This design was run with modified .lib files in place of the original ASAP7 PDK's. Gate delays, capacitances and power were changed (see the excerpt below), so these are not the results of the original ASAP7. The PDK's .lef, .gds and wire RC files are unchanged.

===== src/rtl/apb_uart.sv =====
// APB-programmable UART: one TX and one RX holding register, 5-8 data bits,
// optional parity, 1/2 stop bits, 16x oversampling, RTS/CTS flow control.
module apb_uart #(
    parameter int          ADDR_W   = 12,
    parameter logic [15:0] BAUD_RST = 16'd26
) (
    input  logic              clk,
    input  logic              reset_n,
    input  logic              psel,
    input  logic              penable,
    input  logic              pwrite,
    input  logic [3:0]        pstrb,
    input  logic [ADDR_W-1:0] paddr,
    input  logic [31:0]       pwdata,
    output logic              pready,
    output logic              pslverr,
    output logic [31:0]       prdata,
    input  logic              rx,
    input  logic              cts_n,
    output logic              tx,
    output logic              rts_n
);
    typedef enum logic [2:0] {IDLE, START, DATA, PARITY, STOP} state_t;

    logic       acc, addr_ok, wr_ok, rd_rx;
    logic [2:0] reg_idx;
    logic [2:0] w1c;

    logic [7:0]  tx_data;
    logic [4:0]  cfg;
    logic        cts_en;
    logic        start_tx;
    logic [15:0] baud;
    logic        tx_busy;
    logic        rx_valid;
    logic        parity_err;
    logic        frame_err;
    logic        overrun;
    logic [7:0]  rx_data;

    assign pready  = 1'b1;
    assign acc     = psel & penable;
    assign reg_idx = paddr[4:2];
    assign addr_ok = ((paddr >> 5) == '0) && (paddr[1:0] == 2'b00) && (reg_idx <= 3'd5);
    assign wr_ok   = acc & pwrite & addr_ok & (reg_idx != 3'd1);
    assign rd_rx   = acc & ~pwrite & addr_ok & (reg_idx == 3'd1);
    assign pslverr = acc & (~addr_ok | (pwrite & (reg_idx == 3'd1)));
    assign w1c     = (wr_ok && pstrb[0] && reg_idx == 3'd4) ? pwdata[4:2] : 3'b000;

    logic unused_ok;
    assign unused_ok = ^{pwdata[31:16], pstrb[3:2]};

    function automatic logic [7:0] data_mask(input logic [1:0] dbits);
        return 8'hFF >> (2'd3 - dbits);
    endfunction

    // Even parity is the XOR of the used data bits; odd parity is its inverse.
    function automatic logic calc_parity(input logic [7:0] d, input logic [4:0] c);
        return (^(d & data_mask(c[1:0]))) ^ ~c[4];
    endfunction

    always_comb begin
        prdata = '0;
        if (acc && addr_ok) begin
            case (reg_idx)
                3'd0:    prdata[7:0]  = tx_data;
                3'd1:    prdata[7:0]  = rx_data;
                3'd2:    prdata[4:0]  = cfg;
                3'd3:    prdata[1:0]  = {cts_en, start_tx};
                3'd4:    prdata[4:0]  = {overrun, frame_err, parity_err, rx_valid, tx_busy};
                3'd5:    prdata[15:0] = baud;
                default: prdata       = '0;
            endcase
        end
    end

    always_ff @(posedge clk) begin
        if (!reset_n) begin
            tx_data  <= '0;
            cfg      <= 5'h03;
            cts_en   <= 1'b0;
            start_tx <= 1'b0;
            baud     <= BAUD_RST;
        end else begin
            start_tx <= 1'b0;
            if (wr_ok && pstrb[0]) begin
                case (reg_idx)
                    3'd0:    tx_data <= pwdata[7:0];
                    3'd2:    cfg     <= pwdata[4:0];
                    3'd3:    begin
                        start_tx <= pwdata[0];
                        cts_en   <= pwdata[1];
                    end
                    3'd5:    baud[7:0] <= pwdata[7:0];
                    default: ;
                endcase
            end
            if (wr_ok && pstrb[1] && reg_idx == 3'd5)
                baud[15:8] <= pwdata[15:8];
        end
    end

    // Transmitter: divisor tracks BAUD while idle and freezes for the frame.
    state_t      tx_state;
    logic [15:0] tx_pre, tx_div;
    logic        tx_tick, tx_bit_end;
    logic [3:0]  tx_tcnt;
    logic [2:0]  tx_bit;
    logic [7:0]  tx_shift;
    logic [4:0]  tx_cfg;
    logic        tx_par, tx_stop2;
    logic [1:0]  cts_sync;

    assign tx_tick    = (tx_pre >= tx_div);
    assign tx_bit_end = tx_tick && (tx_tcnt == 4'd15);

    always_ff @(posedge clk) begin
        if (!reset_n) begin
            tx_state <= IDLE;
            tx       <= 1'b1;
            tx_busy  <= 1'b0;
            tx_pre   <= '0;
            tx_div   <= BAUD_RST;
            tx_tcnt  <= '0;
            tx_bit   <= '0;
            tx_shift <= '0;
            tx_cfg   <= '0;
            tx_par   <= 1'b0;
            tx_stop2 <= 1'b0;
            cts_sync <= 2'b11;
        end else begin
            cts_sync <= {cts_sync[0], cts_n};
            tx_pre   <= tx_tick ? '0 : tx_pre + 16'd1;
            if (!tx_busy)
                tx_div <= baud;
            if (tx_tick)
                tx_tcnt <= tx_tcnt + 4'd1;
            case (tx_state)
                IDLE: begin
                    tx <= 1'b1;
                    if (!tx_busy) begin
                        if (start_tx) begin
                            tx_busy  <= 1'b1;
                            tx_shift <= tx_data & data_mask(cfg[1:0]);
                            tx_par   <= calc_parity(tx_data, cfg);
                            tx_cfg   <= cfg;
                        end
                    end else if (tx_tick && !(cts_en && cts_sync[1])) begin
                        tx_state <= START;
                        tx       <= 1'b0;
                        tx_tcnt  <= '0;
                    end
                end
                START: if (tx_bit_end) begin
                    tx_state <= DATA;
                    tx       <= tx_shift[0];
                    tx_shift <= tx_shift >> 1;
                    tx_bit   <= '0;
                end
                DATA: if (tx_bit_end) begin
                    if (tx_bit == {1'b1, tx_cfg[1:0]}) begin
                        tx_state <= tx_cfg[3] ? PARITY : STOP;
                        tx       <= tx_cfg[3] ? tx_par : 1'b1;
                        tx_stop2 <= 1'b0;
                    end else begin
                        tx_bit   <= tx_bit + 3'd1;
                        tx       <= tx_shift[0];
                        tx_shift <= tx_shift >> 1;
                    end
                end
                PARITY: if (tx_bit_end) begin
                    tx_state <= STOP;
                    tx       <= 1'b1;
                    tx_stop2 <= 1'b0;
                end
                STOP: if (tx_bit_end) begin
                    if (tx_cfg[2] && !tx_stop2) begin
                        tx_stop2 <= 1'b1;
                    end else begin
                        tx_state <= IDLE;
                        tx_busy  <= 1'b0;
                    end
                end
                default: tx_state <= IDLE;
            endcase
        end
    end

    // Receiver: prescaler restarts on the start edge so tick 8 lands mid-bit.
    state_t      rx_state;
    logic [1:0]  rx_sync;
    logic        rx_s, rx_prev, rx_fall;
    logic [15:0] rx_pre, rx_div;
    logic        rx_tick, rx_bit_end, rx_done, rx_par_bad;
    logic [3:0]  rx_tcnt;
    logic [2:0]  rx_bit;
    logic [7:0]  rx_shift, rx_byte;
    logic [4:0]  rx_cfg;
    logic        rx_par_bit;

    assign rx_s       = rx_sync[1];
    assign rx_fall    = rx_prev & ~rx_s;
    assign rx_tick    = (rx_pre >= rx_div);
    assign rx_bit_end = rx_tick && (rx_tcnt == 4'd15);
    assign rx_byte    = rx_shift >> (2'd3 - rx_cfg[1:0]);
    assign rx_done    = (rx_state == STOP) && rx_bit_end;
    assign rx_par_bad = rx_cfg[3] && (rx_par_bit != calc_parity(rx_byte, rx_cfg));

    always_ff @(posedge clk) begin
        if (!reset_n) begin
            rx_state   <= IDLE;
            rx_sync    <= 2'b11;
            rx_prev    <= 1'b1;
            rx_pre     <= '0;
            rx_div     <= BAUD_RST;
            rx_tcnt    <= '0;
            rx_bit     <= '0;
            rx_shift   <= '0;
            rx_cfg     <= '0;
            rx_par_bit <= 1'b0;
            rx_valid   <= 1'b0;
            rx_data    <= '0;
            parity_err <= 1'b0;
            frame_err  <= 1'b0;
            overrun    <= 1'b0;
            rts_n      <= 1'b0;
        end else begin
            rx_sync <= {rx_sync[0], rx};
            rx_prev <= rx_s;
            rx_pre  <= rx_tick ? '0 : rx_pre + 16'd1;
            if (rx_tick)
                rx_tcnt <= rx_tcnt + 4'd1;
            case (rx_state)
                IDLE: if (rx_fall) begin
                    rx_state <= START;
                    rx_pre   <= '0;
                    rx_tcnt  <= '0;
                    rx_div   <= baud;
                    rx_cfg   <= cfg;
                end
                START: if (rx_tick && rx_tcnt == 4'd7) begin
                    rx_state <= rx_s ? IDLE : DATA;
                    rx_tcnt  <= '0;
                    rx_bit   <= '0;
                end
                DATA: if (rx_bit_end) begin
                    rx_shift <= {rx_s, rx_shift[7:1]};
                    if (rx_bit == {1'b1, rx_cfg[1:0]})
                        rx_state <= rx_cfg[3] ? PARITY : STOP;
                    else
                        rx_bit <= rx_bit + 3'd1;
                end
                PARITY: if (rx_bit_end) begin
                    rx_par_bit <= rx_s;
                    rx_state   <= STOP;
                end
                STOP: if (rx_bit_end)
                    rx_state <= IDLE;
                default: rx_state <= IDLE;
            endcase

            // A read in the completion cycle frees the slot for the new byte.
            if (rx_done && (!rx_valid || rd_rx)) begin
                rx_data  <= rx_byte;
                rx_valid <= 1'b1;
            end else if (rd_rx) begin
                rx_valid <= 1'b0;
            end
            parity_err <= (parity_err & ~w1c[0]) | (rx_done & rx_par_bad);
            frame_err  <= (frame_err & ~w1c[1]) | (rx_done & ~rx_s);
            overrun    <= (overrun & ~w1c[2]) | (rx_done & rx_valid & ~rd_rx);
            rts_n      <= rx_valid;
        end
    end
endmodule


===== config.mk =====
export PLATFORM = asap7
export DESIGN_NAME = apb_uart
export DESIGN_NICKNAME = d
export VERILOG_FILES = /design/src/rtl/apb_uart.sv
export SDC_FILE = /design/constraint.sdc
export NUM_CORES = 1
export LEC_CHECK = 0
export BC_NLDM_LIB_FILES = /design/modified/asap7sc7p5t_AO_RVT_FF_nldm_211120.lib /design/modified/asap7sc7p5t_INVBUF_RVT_FF_nldm_220122.lib /design/modified/asap7sc7p5t_OA_RVT_FF_nldm_211120.lib /design/modified/asap7sc7p5t_SIMPLE_RVT_FF_nldm_211120.lib /design/modified/asap7sc7p5t_SEQ_RVT_FF_nldm_220123.lib
export BUFFER_PORTS_ARGS = -buffer_cell BUFx4_ASAP7_75t_R
export CAP_MARGIN = 20
export CORE_ASPECT_RATIO = 0.5
export CORE_MARGIN = 1
export CORE_UTILIZATION = 50
export CORNER = BC
export DETAILED_ROUTE_END_ITERATION = 8
export MAX_ROUTING_LAYER = M5
export PLACE_DENSITY_LB_ADDON = 0.1
export SETUP_SLACK_MARGIN = 20.0
export SLEW_MARGIN = 20
export SYNTH_ARGS = -nofsm -noshare
export SYNTH_HDL_FRONTEND = slang
export SYNTH_SLANG_ARGS = --single-unit

===== constraint.sdc =====
# times in ps, capacitances in fF
create_clock -name clk -period 880 [get_ports clk]
set_clock_uncertainty 5 [all_clocks]
set_input_delay 88 -clock clk [delete_from_list [all_inputs] [get_ports clk]]
set_output_delay 88 -clock clk [all_outputs]
set_load 2 [all_outputs]

===== asap7_excerpts/config.mk =====
# Excerpt of asap7/config.mk
# A value set with ?= is a default, which the design's own settings replace.
export DONT_USE_CELLS          = *x1p*_ASAP7* *xp*_ASAP7*
export DONT_USE_CELLS          += SDF* ICG*
export IO_PLACER_H             ?= M4
export IO_PLACER_V             ?= M5
export MIN_ROUTING_LAYER       ?= M2
export MIN_CLK_ROUTING_LAYER   ?= M4
export MAX_ROUTING_LAYER       ?= M7

===== asap7_excerpts/tech.lef =====
# Excerpt of asap7/lef/asap7_tech_1x_201209.lef
LAYER M1
  TYPE ROUTING ;
  DIRECTION VERTICAL ;
  PITCH 0.036 ;
  WIDTH 0.018 ;
END M1
LAYER M2
  TYPE ROUTING ;
  DIRECTION HORIZONTAL ;
  WIDTH 0.018 ;
  PITCH 0.045 0.036 ;
END M2
LAYER M3
  TYPE ROUTING ;
  DIRECTION VERTICAL ;
  PITCH 0.036 ;
  WIDTH 0.018 ;
END M3
LAYER M4
  TYPE ROUTING ;
  DIRECTION HORIZONTAL ;
  PITCH 0.048 ;
  WIDTH 0.024 ;
END M4
LAYER M5
  TYPE ROUTING ;
  DIRECTION VERTICAL ;
  PITCH 0.048 ;
  WIDTH 0.024 ;
END M5
LAYER M6
  TYPE ROUTING ;
  DIRECTION HORIZONTAL ;
  PITCH 0.064 ;
  WIDTH 0.032 ;
END M6
LAYER M7
  TYPE ROUTING ;
  DIRECTION VERTICAL ;
  PITCH 0.064 ;
  WIDTH 0.032 ;
  TYPE ROUTING ;
  DIRECTION VERTICAL ;
END M7
# Excerpt of asap7/lef/asap7sc7p5t_28_R_1x_220121a.lef
SITE asap7sc7p5t
  CLASS CORE ;
  SIZE 0.054 BY 0.270 ;
END asap7sc7p5t

===== asap7_excerpts/setRC.tcl =====
# Excerpt of asap7/setRC.tcl
# kohm/um and fF/um, for estimates until the routed wires are extracted.
set_layer_rc -layer M2 -resistance 4.62311E-02 -capacitance 1.84542E-01
set_layer_rc -layer M3 -resistance 3.63251E-02 -capacitance 1.53955E-01
set_layer_rc -layer M4 -resistance 2.03083E-02 -capacitance 1.89434E-01
set_layer_rc -layer M5 -resistance 1.93005E-02 -capacitance 1.71593E-01
set_layer_rc -layer M6 -resistance 1.18619E-02 -capacitance 1.76146E-01
set_layer_rc -layer M7 -resistance 1.25311E-02 -capacitance 1.47030E-01
set_wire_rc -signal -resistance 3.23151E-02 -capacitance 1.73323E-01
set_wire_rc -clock -resistance 5.13971E-02 -capacitance 1.44549E-01

===== asap7_excerpts/modified/cells.lib =====
/* modified .lib: these are not the original PDK's values */
/* An excerpt, not the whole library; the values are the modified ones that the flow read. It holds,
   for a selection of cell families, the type with the most instances after synthesis. Some cells of
   the worst setup path after layout are included. Delay tables are given for some arcs of that
   path, cut to the rows and columns near its slews and loads. Where several tables fit an arc's
   edges, the slowest sets its delay; tables that set no delay on this path are left out. Further
   tables are examples, with their first few index points only. Units and nominal conditions, the
   same in each file, are given once. Other cells, attributes and tables are omitted. */
/* /design/modified/asap7sc7p5t_AO_RVT_FF_nldm_211120.lib (modified) */
library (asap7sc7p5t_AO_RVT_FF_nldm_211120) {
  delay_model : table_lookup;
  capacitive_load_unit (1,ff);
  leakage_power_unit : "1pW";
  time_unit : "1ps";
  voltage_unit : "1V";
  input_threshold_pct_fall : 50;
  input_threshold_pct_rise : 50;
  nom_voltage : 0.77;
  output_threshold_pct_fall : 50;
  output_threshold_pct_rise : 50;
  slew_lower_threshold_pct_fall : 10;
  slew_lower_threshold_pct_rise : 10;
  slew_upper_threshold_pct_fall : 90;
  slew_upper_threshold_pct_rise : 90;
  lu_table_template (delay_template_7x7_x1) {
    variable_1 : input_net_transition;
    variable_2 : total_output_net_capacitance;
  }
  cell (AO21x1_ASAP7_75t_R) {
    area : 0.08748;
    leakage_power () {
      value : 90.2166;
    }
    pin (Y) {
      direction : output;
      function : "(A1 * A2) + (B)";
      max_capacitance : 46.08;
    }
    pin (A1) {
      direction : input;
      capacitance : 0.570407;
    }
    pin (A2) {
      direction : input;
      capacitance : 0.583439;
    }
    pin (B) {
      direction : input;
      capacitance : 0.583706;
    }
  }
  cell (AOI221x1_ASAP7_75t_R) {
    area : 0.20412;
    pin (Y) {
      direction : output;
      function : "(!A1 * !B1 * !C) + (!A1 * !B2 * !C) + (!A2 * !B1 * !C) + (!A2 * !B2 * !C)";
      max_capacitance : 46.08;
      timing () {
        related_pin : "A1";
        timing_sense : negative_unate;
        timing_type : combinational;
        when : "(A2 * !B1 * !B2 * !C)";
        cell_fall (delay_template_7x7_x1) {
          index_1 ("10, 20, 40");
          index_2 ("0.72, 1.44");
          values ( \
            "18.8565, 23.0929", \
            "22.9289, 27.0232", \
            "29.6515, 34.7272" \
          );
        }
      }
    }
    pin (A1) {
      direction : input;
      capacitance : 0.89761;
    }
    pin (A2) {
      direction : input;
      capacitance : 0.855332;
    }
    pin (B1) {
      direction : input;
      capacitance : 0.899813;
    }
    pin (B2) {
      direction : input;
      capacitance : 0.862222;
    }
    pin (C) {
      direction : input;
      capacitance : 0.877074;
    }
  }
}
/* /design/modified/asap7sc7p5t_INVBUF_RVT_FF_nldm_220122.lib (modified) */
library (asap7sc7p5t_INVBUF_RVT_FF_nldm_211120) {
  lu_table_template (delay_template_7x7_x1) {
    variable_1 : input_net_transition;
    variable_2 : total_output_net_capacitance;
  }
  cell (BUFx2_ASAP7_75t_R) {
    area : 0.0729;
    leakage_power () {
      value : 63.4944;
    }
    pin (Y) {
      direction : output;
      function : "A";
      max_capacitance : 92.16;
      timing () {
        related_pin : "A";
        timing_sense : positive_unate;
        timing_type : combinational;
        cell_rise (delay_template_7x7_x1) {
          index_1 ("5, 10");
          index_2 ("1.44, 2.88, 5.76");
          values ( \
            "25.0243, 29.5343, 37.5315", \
            "28.0312, 32.5297, 40.5317" \
          );
        }
      }
    }
    pin (A) {
      direction : input;
      capacitance : 0.623205;
    }
  }
  cell (INVx1_ASAP7_75t_R) {
    area : 0.04374;
    leakage_power () {
      value : 30.3331;
    }
    pin (Y) {
      direction : output;
      function : "!A";
      max_capacitance : 46.08;
      timing () {
        related_pin : "A";
        timing_sense : negative_unate;
        timing_type : combinational;
        cell_rise (delay_template_7x7_x1) {
          index_1 ("40, 80");
          index_2 ("1.44, 2.88");
          values ( \
            "19.6943, 27.4441", \
            "26.6115, 36.9421" \
          );
        }
      }
    }
    pin (A) {
      direction : input;
      capacitance : 0.820459;
    }
  }
}
/* /design/modified/asap7sc7p5t_OA_RVT_FF_nldm_211120.lib (modified) */
library (asap7sc7p5t_OA_RVT_FF_nldm_211120) {
  lu_table_template (delay_template_7x7_x1) {
    variable_1 : input_net_transition;
    variable_2 : total_output_net_capacitance;
  }
  power_lut_template (power_template_7x7_x1) {
    variable_1 : input_transition_time;
    variable_2 : total_output_net_capacitance;
  }
  cell (OA211x2_ASAP7_75t_R) {
    area : 0.11664;
    leakage_power () {
      value : 121.956;
    }
    pin (Y) {
      direction : output;
      function : "(A1 * B * C) + (A2 * B * C)";
      max_capacitance : 92.16;
      internal_power () {
        related_pin : "C";
        when : "(!A1 * A2 * B)";
        rise_power (power_template_7x7_x1) {
          index_1 ("5, 10");
          index_2 ("1.44, 2.88");
          values ( \
            "0.210428, 0.215929", \
            "0.208476, 0.213791" \
          );
        }
      }
    }
    pin (A1) {
      direction : input;
      capacitance : 0.638576;
    }
    pin (A2) {
      direction : input;
      capacitance : 0.673094;
    }
    pin (B) {
      direction : input;
      capacitance : 0.51568;
    }
    pin (C) {
      direction : input;
      capacitance : 0.527768;
    }
  }
  cell (OA31x2_ASAP7_75t_R) {
    area : 0.2187;
    pin (Y) {
      direction : output;
      function : "(A1 * B1) + (A2 * B1) + (A3 * B1)";
      max_capacitance : 92.16;
      timing () {
        related_pin : "B1";
        timing_sense : positive_unate;
        timing_type : combinational;
        when : "(A1 * !A2 * !A3)";
        cell_fall (delay_template_7x7_x1) {
          index_1 ("20, 40");
          index_2 ("11.52, 23.04, 46.08");
          values ( \
            "71.5955, 97.0118, 145.967", \
            "83.4141, 108.847, 157.802" \
          );
        }
      }
    }
    pin (A1) {
      direction : input;
      capacitance : 1.15269;
    }
    pin (A2) {
      direction : input;
      capacitance : 1.15778;
    }
    pin (A3) {
      direction : input;
      capacitance : 1.36725;
    }
    pin (B1) {
      direction : input;
      capacitance : 0.656274;
    }
  }
}
/* /design/modified/asap7sc7p5t_SIMPLE_RVT_FF_nldm_211120.lib (modified) */
library (asap7sc7p5t_SIMPLE_RVT_FF_nldm_250407) {
  lu_table_template (delay_template_7x7) {
    variable_1 : input_net_transition;
    variable_2 : total_output_net_capacitance;
  }
  power_lut_template (power_template_7x7) {
    variable_1 : input_transition_time;
    variable_2 : total_output_net_capacitance;
  }
  cell (AND2x2_ASAP7_75t_R) {
    area : 0.08748;
    cell_leakage_power : 63.0588;
    leakage_power () {
      value : 63.0588;
    }
    pin (Y) {
      direction : output;
      function : "(A * B)";
      max_capacitance : 92.16;
      timing () {
        related_pin : "A";
        timing_sense : positive_unate;
        timing_type : combinational;
        cell_rise (delay_template_7x7) {
          index_1 ("5, 10, 20");
          index_2 ("1.44, 2.88");
          values ( \
            "17.4452, 20.4323", \
            "18.6096, 21.5939", \
            "20.6877, 23.6878" \
          );
        }
      }
    }
    pin (A) {
      direction : input;
      capacitance : 0.469387;
    }
    pin (B) {
      direction : input;
      capacitance : 0.478919;
    }
  }
  cell (NAND2x1_ASAP7_75t_R) {
    area : 0.08748;
    cell_leakage_power : 54.7671;
    leakage_power () {
      value : 54.7671;
    }
    pin (Y) {
      direction : output;
      function : "(!A) + (!B)";
      max_capacitance : 46.08;
      timing () {
        related_pin : "B";
        timing_sense : negative_unate;
        timing_type : combinational;
        cell_rise (delay_template_7x7) {
          index_1 ("160, 320");
          index_2 ("0.72, 1.44, 2.88");
          values ( \
            "46.0178, 57.0552, 75.1067", \
            "67.91, 82.5181, 105.961" \
          );
        }
      }
      internal_power () {
        related_pin : "B";
        rise_power (power_template_7x7) {
          index_1 ("5, 10");
          index_2 ("0.72, 1.44");
          values ( \
            "0.238273, 0.260509", \
            "0.217319, 0.236611" \
          );
        }
      }
    }
    pin (A) {
      direction : input;
      capacitance : 0.981872;
    }
    pin (B) {
      direction : input;
      capacitance : 0.9833;
    }
  }
  cell (NOR2x1_ASAP7_75t_R) {
    area : 0.08748;
    cell_leakage_power : 27.9825;
    leakage_power () {
      value : 27.9825;
    }
    pin (Y) {
      direction : output;
      function : "(!A * !B)";
      max_capacitance : 46.08;
      timing () {
        related_pin : "A";
        timing_sense : negative_unate;
        timing_type : combinational;
        cell_rise (delay_template_7x7) {
          index_1 ("5, 10");
          index_2 ("0.72, 1.44");
          values ( \
            "8.44325, 10.794", \
            "9.95984, 12.3856" \
          );
        }
      }
    }
    pin (A) {
      direction : input;
      capacitance : 1.23107;
    }
    pin (B) {
      direction : input;
      capacitance : 1.24773;
    }
  }
  cell (OR3x1_ASAP7_75t_R) {
    area : 0.08748;
    cell_leakage_power : 54.605;
    leakage_power () {
      value : 54.605;
    }
    pin (Y) {
      direction : output;
      function : "(A) + (B) + (C)";
      max_capacitance : 46.08;
    }
    pin (A) {
      direction : input;
      capacitance : 0.522956;
    }
    pin (B) {
      direction : input;
      capacitance : 0.49055;
    }
    pin (C) {
      direction : input;
      capacitance : 0.517014;
    }
  }
  cell (OR4x1_ASAP7_75t_R) {
    area : 0.10206;
    pin (Y) {
      direction : output;
      function : "(A) + (B) + (C) + (D)";
      max_capacitance : 46.08;
      timing () {
        related_pin : "B";
        timing_sense : positive_unate;
        timing_type : combinational;
        cell_fall (delay_template_7x7) {
          index_1 ("80, 160");
          index_2 ("11.52, 23.04, 46.08");
          values ( \
            "131.978, 185.133, 289.655", \
            "153.105, 206.506, 311.665" \
          );
        }
      }
    }
    pin (A) {
      direction : input;
      capacitance : 0.525544;
    }
    pin (B) {
      direction : input;
      capacitance : 0.490916;
    }
    pin (C) {
      direction : input;
      capacitance : 0.489867;
    }
    pin (D) {
      direction : input;
      capacitance : 0.504354;
    }
  }
  cell (TIEHIx1_ASAP7_75t_R) {
    area : 0.04374;
    cell_leakage_power : 0.458368;
    leakage_power () {
      value : 0.458368;
    }
    pin (H) {
      direction : output;
      function : "1";
    }
  }
  cell (XNOR2x2_ASAP7_75t_R) {
    area : 0.16038;
    cell_leakage_power : 160.54;
    leakage_power () {
      value : 160.54;
    }
    pin (Y) {
      direction : output;
      function : "(A * B) + (!A * !B)";
      max_capacitance : 92.16;
      timing () {
        related_pin : "A";
        timing_sense : non_unate;
        timing_type : combinational;
        cell_rise (delay_template_7x7) {
          index_1 ("5, 10");
          index_2 ("1.44, 2.88, 5.76");
          values ( \
            "22.3941, 24.8429, 29.2394", \
            "23.642, 26.0966, 30.4886" \
          );
        }
      }
    }
    pin (A) {
      direction : input;
      capacitance : 0.952371;
    }
    pin (B) {
      direction : input;
      capacitance : 0.892619;
    }
  }
}
/* /design/modified/asap7sc7p5t_SEQ_RVT_FF_nldm_220123.lib (modified) */
library (asap7sc7p5t_SEQ_RVT_FF_nldm_220123) {
  lu_table_template (delay_template_7x7) {
    variable_1 : input_net_transition;
    variable_2 : total_output_net_capacitance;
  }
  power_lut_template (passive_power_template_7x1) {
    variable_1 : input_transition_time;
  }
  cell (DFFHQNx1_ASAP7_75t_R) {
    area : 0.2916;
    leakage_power () {
      value : 128.093;
    }
    pin (QN) {
      direction : output;
      function : "IQN";
      max_capacitance : 46.08;
      timing () {
        related_pin : "CLK";
        timing_sense : non_unate;
        timing_type : rising_edge;
        cell_fall (delay_template_7x7) {
          index_1 ("20, 40, 80");
          index_2 ("1.44, 2.88, 5.76");
          values ( \
            "53.244, 60.9205, 72.7068", \
            "58.4592, 66.134, 77.92", \
            "65.3405, 73.011, 84.8076" \
          );
        }
      }
    }
    pin (CLK) {
      direction : input;
      capacitance : 0.428048;
      internal_power () {
        when : "(!D * !QN)";
        fall_power (passive_power_template_7x1) {
          index_1 ("5, 10, 20");
          values ( \
            "0.693441, 0.687844, 0.682862" \
          );
        }
      }
    }
    pin (D) {
      direction : input;
      capacitance : 0.509507;
    }
    ff (IQN,IQNN) {
      clocked_on : "CLK";
      next_state : "!D";
    }
  }
}

Results with the modified .lib:
Cells and area after synthesis, for the excerpt's cell types

Instances and area:

| library cell                  | count | area of all instances (um^2) |
|---|---|---|
| DFFHQNx1                      | 162   | 47.239 |
| NAND2x1                       | 138   | 12.072 |
| INVx1                         | 113   | 4.943 |
| OA211x2                       | 109   | 12.714 |
| BUFx2                         | 62    | 4.520 |
| AO21x1                        | 61    | 5.336 |
| AND2x2                        | 55    | 4.811 |
| XNOR2x2                       | 35    | 5.613 |
| OR3x1                         | 35    | 3.062 |
| NOR2x1                        | 28    | 2.449 |
| OR4x1                         | 16    | 1.633 |
| OA31x2                        | 3     | 0.656 |
| AOI221x1                      | 3     | 0.612 |
| TIEHIx1                       | 1     | 0.044 |
| types not in the excerpt (25) | 192   | 22.118 |
| all cells                     | 1013  | 127.823 |

Cell delays on the worst setup path of the routed design

With extracted wires. A load is pins plus wire; the timer also models wire resistance, so a delay can differ from the table's value at that load.

Path kind: reg-to-reg
Clock arrival at the launching flip-flop: 128.1 ps

Arc by arc:

| library cell | arc     | edge in and out | wire delay to the input (ps) | input transition (ps) | load (fF) | cell delay (ps) | output arrival (ps) |
|---|---|---|---|---|---|---|---|
| DFFHQNx1     | CLK->QN | rise->fall      | 0.0                          | 20.3                  | 4.24      | 66.3            | 194.3 |
| INVx1        | A->Y    | fall->rise      | 0.6                          | 43.4                  | 1.79      | 22.2            | 217.2 |
| OA211x2      | A2->Y   | rise->rise      | 0.1                          | 27.5                  | 1.73      | 45.6            | 262.9 |
| OA211x2      | B->Y    | rise->rise      | 0.2                          | 20.7                  | 2.18      | 44.9            | 308.0 |
| AOI221x1     | A1->Y   | rise->fall      | 0.2                          | 24.3                  | 1.29      | 27.7            | 335.9 |
| OA31x2       | B1->Y   | fall->fall      | 0.2                          | 36.3                  | 15.54     | 82.9            | 419.0 |
| OR4x1        | B->Y    | fall->fall      | 10.8                         | 95.0                  | 15.10     | 151.6           | 581.5 |
| NAND2x1      | B->Y    | fall->rise      | 0.7                          | 165.5                 | 0.81      | 48.1            | 630.3 |
| OA211x2      | B->Y    | rise->rise      | 0.1                          | 52.7                  | 0.57      | 47.7            | 678.0 |

Arrival time: 678.1 ps
Data required time: 980.9 ps
Path slack: 302.8 ps

Results with the modified .lib:
==> summary.md <==
| Metric | Value |
|---|---|
| Outcome | finished clean |
| CTS tree | built |
| Crit path launch type | flop |
| Nets | 1092 |
| Share of layout cells above drive strength 1 | 34.1% |
| WL M3 | 1110 µm |
| Power Internal | 0.479 mW |
| Core box area | 250 µm² |
| Io pins | 91 |
| 1st-pass router iterations | 3 |
| Highest Clock Rate | 1730 MHz |
| Power share of the clock group | 43.1% |
| Net Sw Frac | 25.8% |
| Die H | 13.3 µm |
| Seq/Total Area, Yosys | 37.0% |
| Min cycle time layout | 577 ps |
| Clk Tree Root Cell | BUFx8 |
| Most used DFF post-synth | DFFHQNx1 |
| Ant diodes | 0 |
| Synth async-reset ratio | 0% |
| DR WL/cell | 2.06 µm |
| Tcrit/Tclk final | 65.6% |
| CTS Hold Bufs | 2 |
| Commonest cells post-synth | 162 x DFFHQNx1, 138 x NAND2x1, 113 x INVx1 |
| CTS resizes | 0 |
| CP most frequent cell | OA211x2 |
| M4 wire length | 118 µm |
| CTS H-tree depth | 4 |
| CP top delay family | compound AO/OA/AOI/OAI gates |
| Wl on M2 | 1030 µm |
| Clock Path Buffers | 2 |
| Synth Register Bits | 162 |
| # setup viols final | 0 |
| Slew Limit Fails | 0 |
| RSZ-0062 raised after global routing | no |
| GRT Resource Usage Total | 11.3% |
| Critical Path RT | 981 ps |
| Post-synthesis xor/xnor area fraction | 5.90% |
| Setup TNS | 0 ps |
| Worst path arrival time | 678 ps |
| CP Capture Type | flop |
| Mapped Avg Cell Area | 0.126 µm² |
| Area grow syn2layout | 7.84% |
| Sequential cell area | 47.2 µm² |
| First-pass GRT wire length | 3750 µm |
| Peak fanout along the critical path | 16 |
| Gp weighted congestion | 0.623 |
| Cell area after synthesis | 128 µm² |
| Crit-path slowest cell | OR4x1 |
| Power Dens Cells | 4680 mW/mm² |
| Floorplan row count | 41 |
| Die ar. | 327 µm² |
| Vias | 8540 |
| Worst path bufs/invs | 1 |
| Initial Utilization | 51.2% |
| Final ANT Viol Nets | 0 |
| Total wire length | 2330 µm |
| DP HPWL | 1690 µm |
| Post-CTS Setup Inserts | 0 |
| Post-synthesis instance total | 1013 |
| Clk sinks | 162 |
| CTS Buf Count | 17 |
| Most frequent cell after synthesis | DFFHQNx1 |
| Die width | 24.6 µm |
| Post-synthesis adder-cell area fraction | 0% |
| Flop pwr share | 43.6% |
| Multi-input gate area | 69.9 µm² |
| Yosys cell types | 39 |
| Leakage | 84.6 nW |
| Relative slew margins | 32.4% |
| Overflow after GRT | 0 |
| Vias in the first global route | 8028 |
| Synth warn | 1 |
| Largest family of logic cells by synthesized area | simple AND/OR/NAND/NOR gates |
| Insertion delay to the later sink of the worst-skew pair | 130 ps |
| Max IR drop VDD | 1820 µV |
| Largest cells by area after synthesis | DFFHQNx1 37%, OA211x2 9.9%, NAND2x1 9.4% |
| Simple-Gate Fraction of Synth Area | 25.7% |
| DRC Markers | 0 |
| Sw Pwr | 0.166 mW |
| Largest net degree at the start of global routing | 74 |
| Area leader, netlist | DFFHQNx1 |
| Placed insts | 1096 |
| CP Cell Sequence | INVx1 -> OA211x2 -> OA211x2 -> AOI221x1 -> OA31x2 -> OR4x1 -> NAND2x1 -> OA211x2 |
| Max-cap violation count | 0 |
| Fin. Hold Viols | 0 |
| Layout fillers | 1337 |
| Worst setup path category | reg -> reg |
| IO Port Bufs | 55 |
| Crit path largest cell delay | 152 ps |
| Combinational Power Share | 13.4% |
| Hold/Removal Path Class | in -> reg |
| Final Util | 55.2% |
| Clock transition at path regs | 21 ps |
| Post-synth top area share | 37.0% |
| DR iter-0 viols | 240 |
| Via density | 7.54 |
| Compound-cell area share of the yosys netlist | 23.1% |
| Worst slew pin tran | 216 ps |
| Non-Filler Instances | 1132 |
==> power by group through the flow <==
stage,clock network (mW),logic (mW),registers (mW)
5_1_grt,0.291,0.0907,0.282
4_1_cts,0.281,0.0864,0.281
3_3_place_gp,0,0.0851,0.292
2_1_floorplan,0,0.0782,0.289
6_report,0.278,0.0864,0.281
3_5_place_dp,0,0.0859,0.292
==> cells in the final DEF (no fill, tap or decap), types with 13 or more instances in the layout <==
cell	Yosys	routed
AND2x2	55	55
AND3x1	46	46
AO21x1	61	61
BUFx16f	0	16
BUFx4	0	55
DFFHQNx1	162	162
INVx1	113	117
NAND2x1	138	138
NOR2x1	28	28
OA211x2	109	109
OA21x2	20	20
OAI22x1	13	13
OR2x2	22	22
OR3x1	35	35
OR4x1	16	16
TIELOx1	1	16
XNOR2x2	35	35
==> cell type report <==
cell class | count | area share (%)
multi-input cells | 665 | 50.7
well taps | 82 | 1.73
inverters | 113 | 3.59
tie cells | 17 | 0.539
clock inverters | 9 | 0.381
repair buffers | 61 | 4.52
flip-flops and latches | 162 | 34.3
clock buffers | 23 | 4.26
==> layer usage <==
metal | vias to the layer above | share of wire, % | GRT usage [%]
M1 | 3480 | - | -
M2 | 4651 | 44 | 20.6
M3 | 325 | 48 | 16.8
M4 | 84 | 5.1 | 2.36
M5 | 0 | 3.0 | 2.58
M6 | 0 | 0 | -
M7 | - | 0 | -
==> cell families after synthesis <==
family / after synthesis
and+or+nand+nor: 362
AOI/OAI and AO/OA: 256
buffers and inverters: 184
DFF: 162
xor gates and xnor gates: 47
other: 2
==> worst paths after layout <==
path,from,endpoint,slack [ps],cells past startpoint
max,rx_pre[13],rx_data[2],303,8
min,cts_n,cts_sync[0],5,2
min reg2reg,cts_sync[0],cts_sync[1],34,1
max reg2reg,rx_pre[13],rx_data[2],303,8
==> stage by stage <==
stage	area [µm²]	setup slack (ps)	hold slack, ps	power (mW)
finish	138	303	4.71	0.645
floorplan	128	341	38.7	0.368
detailed placement	131	257	39.5	0.378
global placement	131	256	38.9	0.377
CTS	138	306	0.651	0.648
global route	138	294	0.185	0.663
==> registers in the layout (all words and copies together), names as in the netlist, 5 cells and up <==
name / cells
rx_data: 8
tx_data: 8
cfg: 5
rx_div: 16
tx_div: 16
tx_pre: 16
baud: 16
tx_shift: 8
rx_shift: 8
rx_pre: 16
==> worst reg2reg max path: cells and delay by family, from the launching register on <==
family	cells	stage delay [ps]
buffers and inverters	1	23
DFF	1	66
and+or+nand+nor	2	211
AOI/OAI and AO/OA	5	250
(Power assumes the default switching activity.)
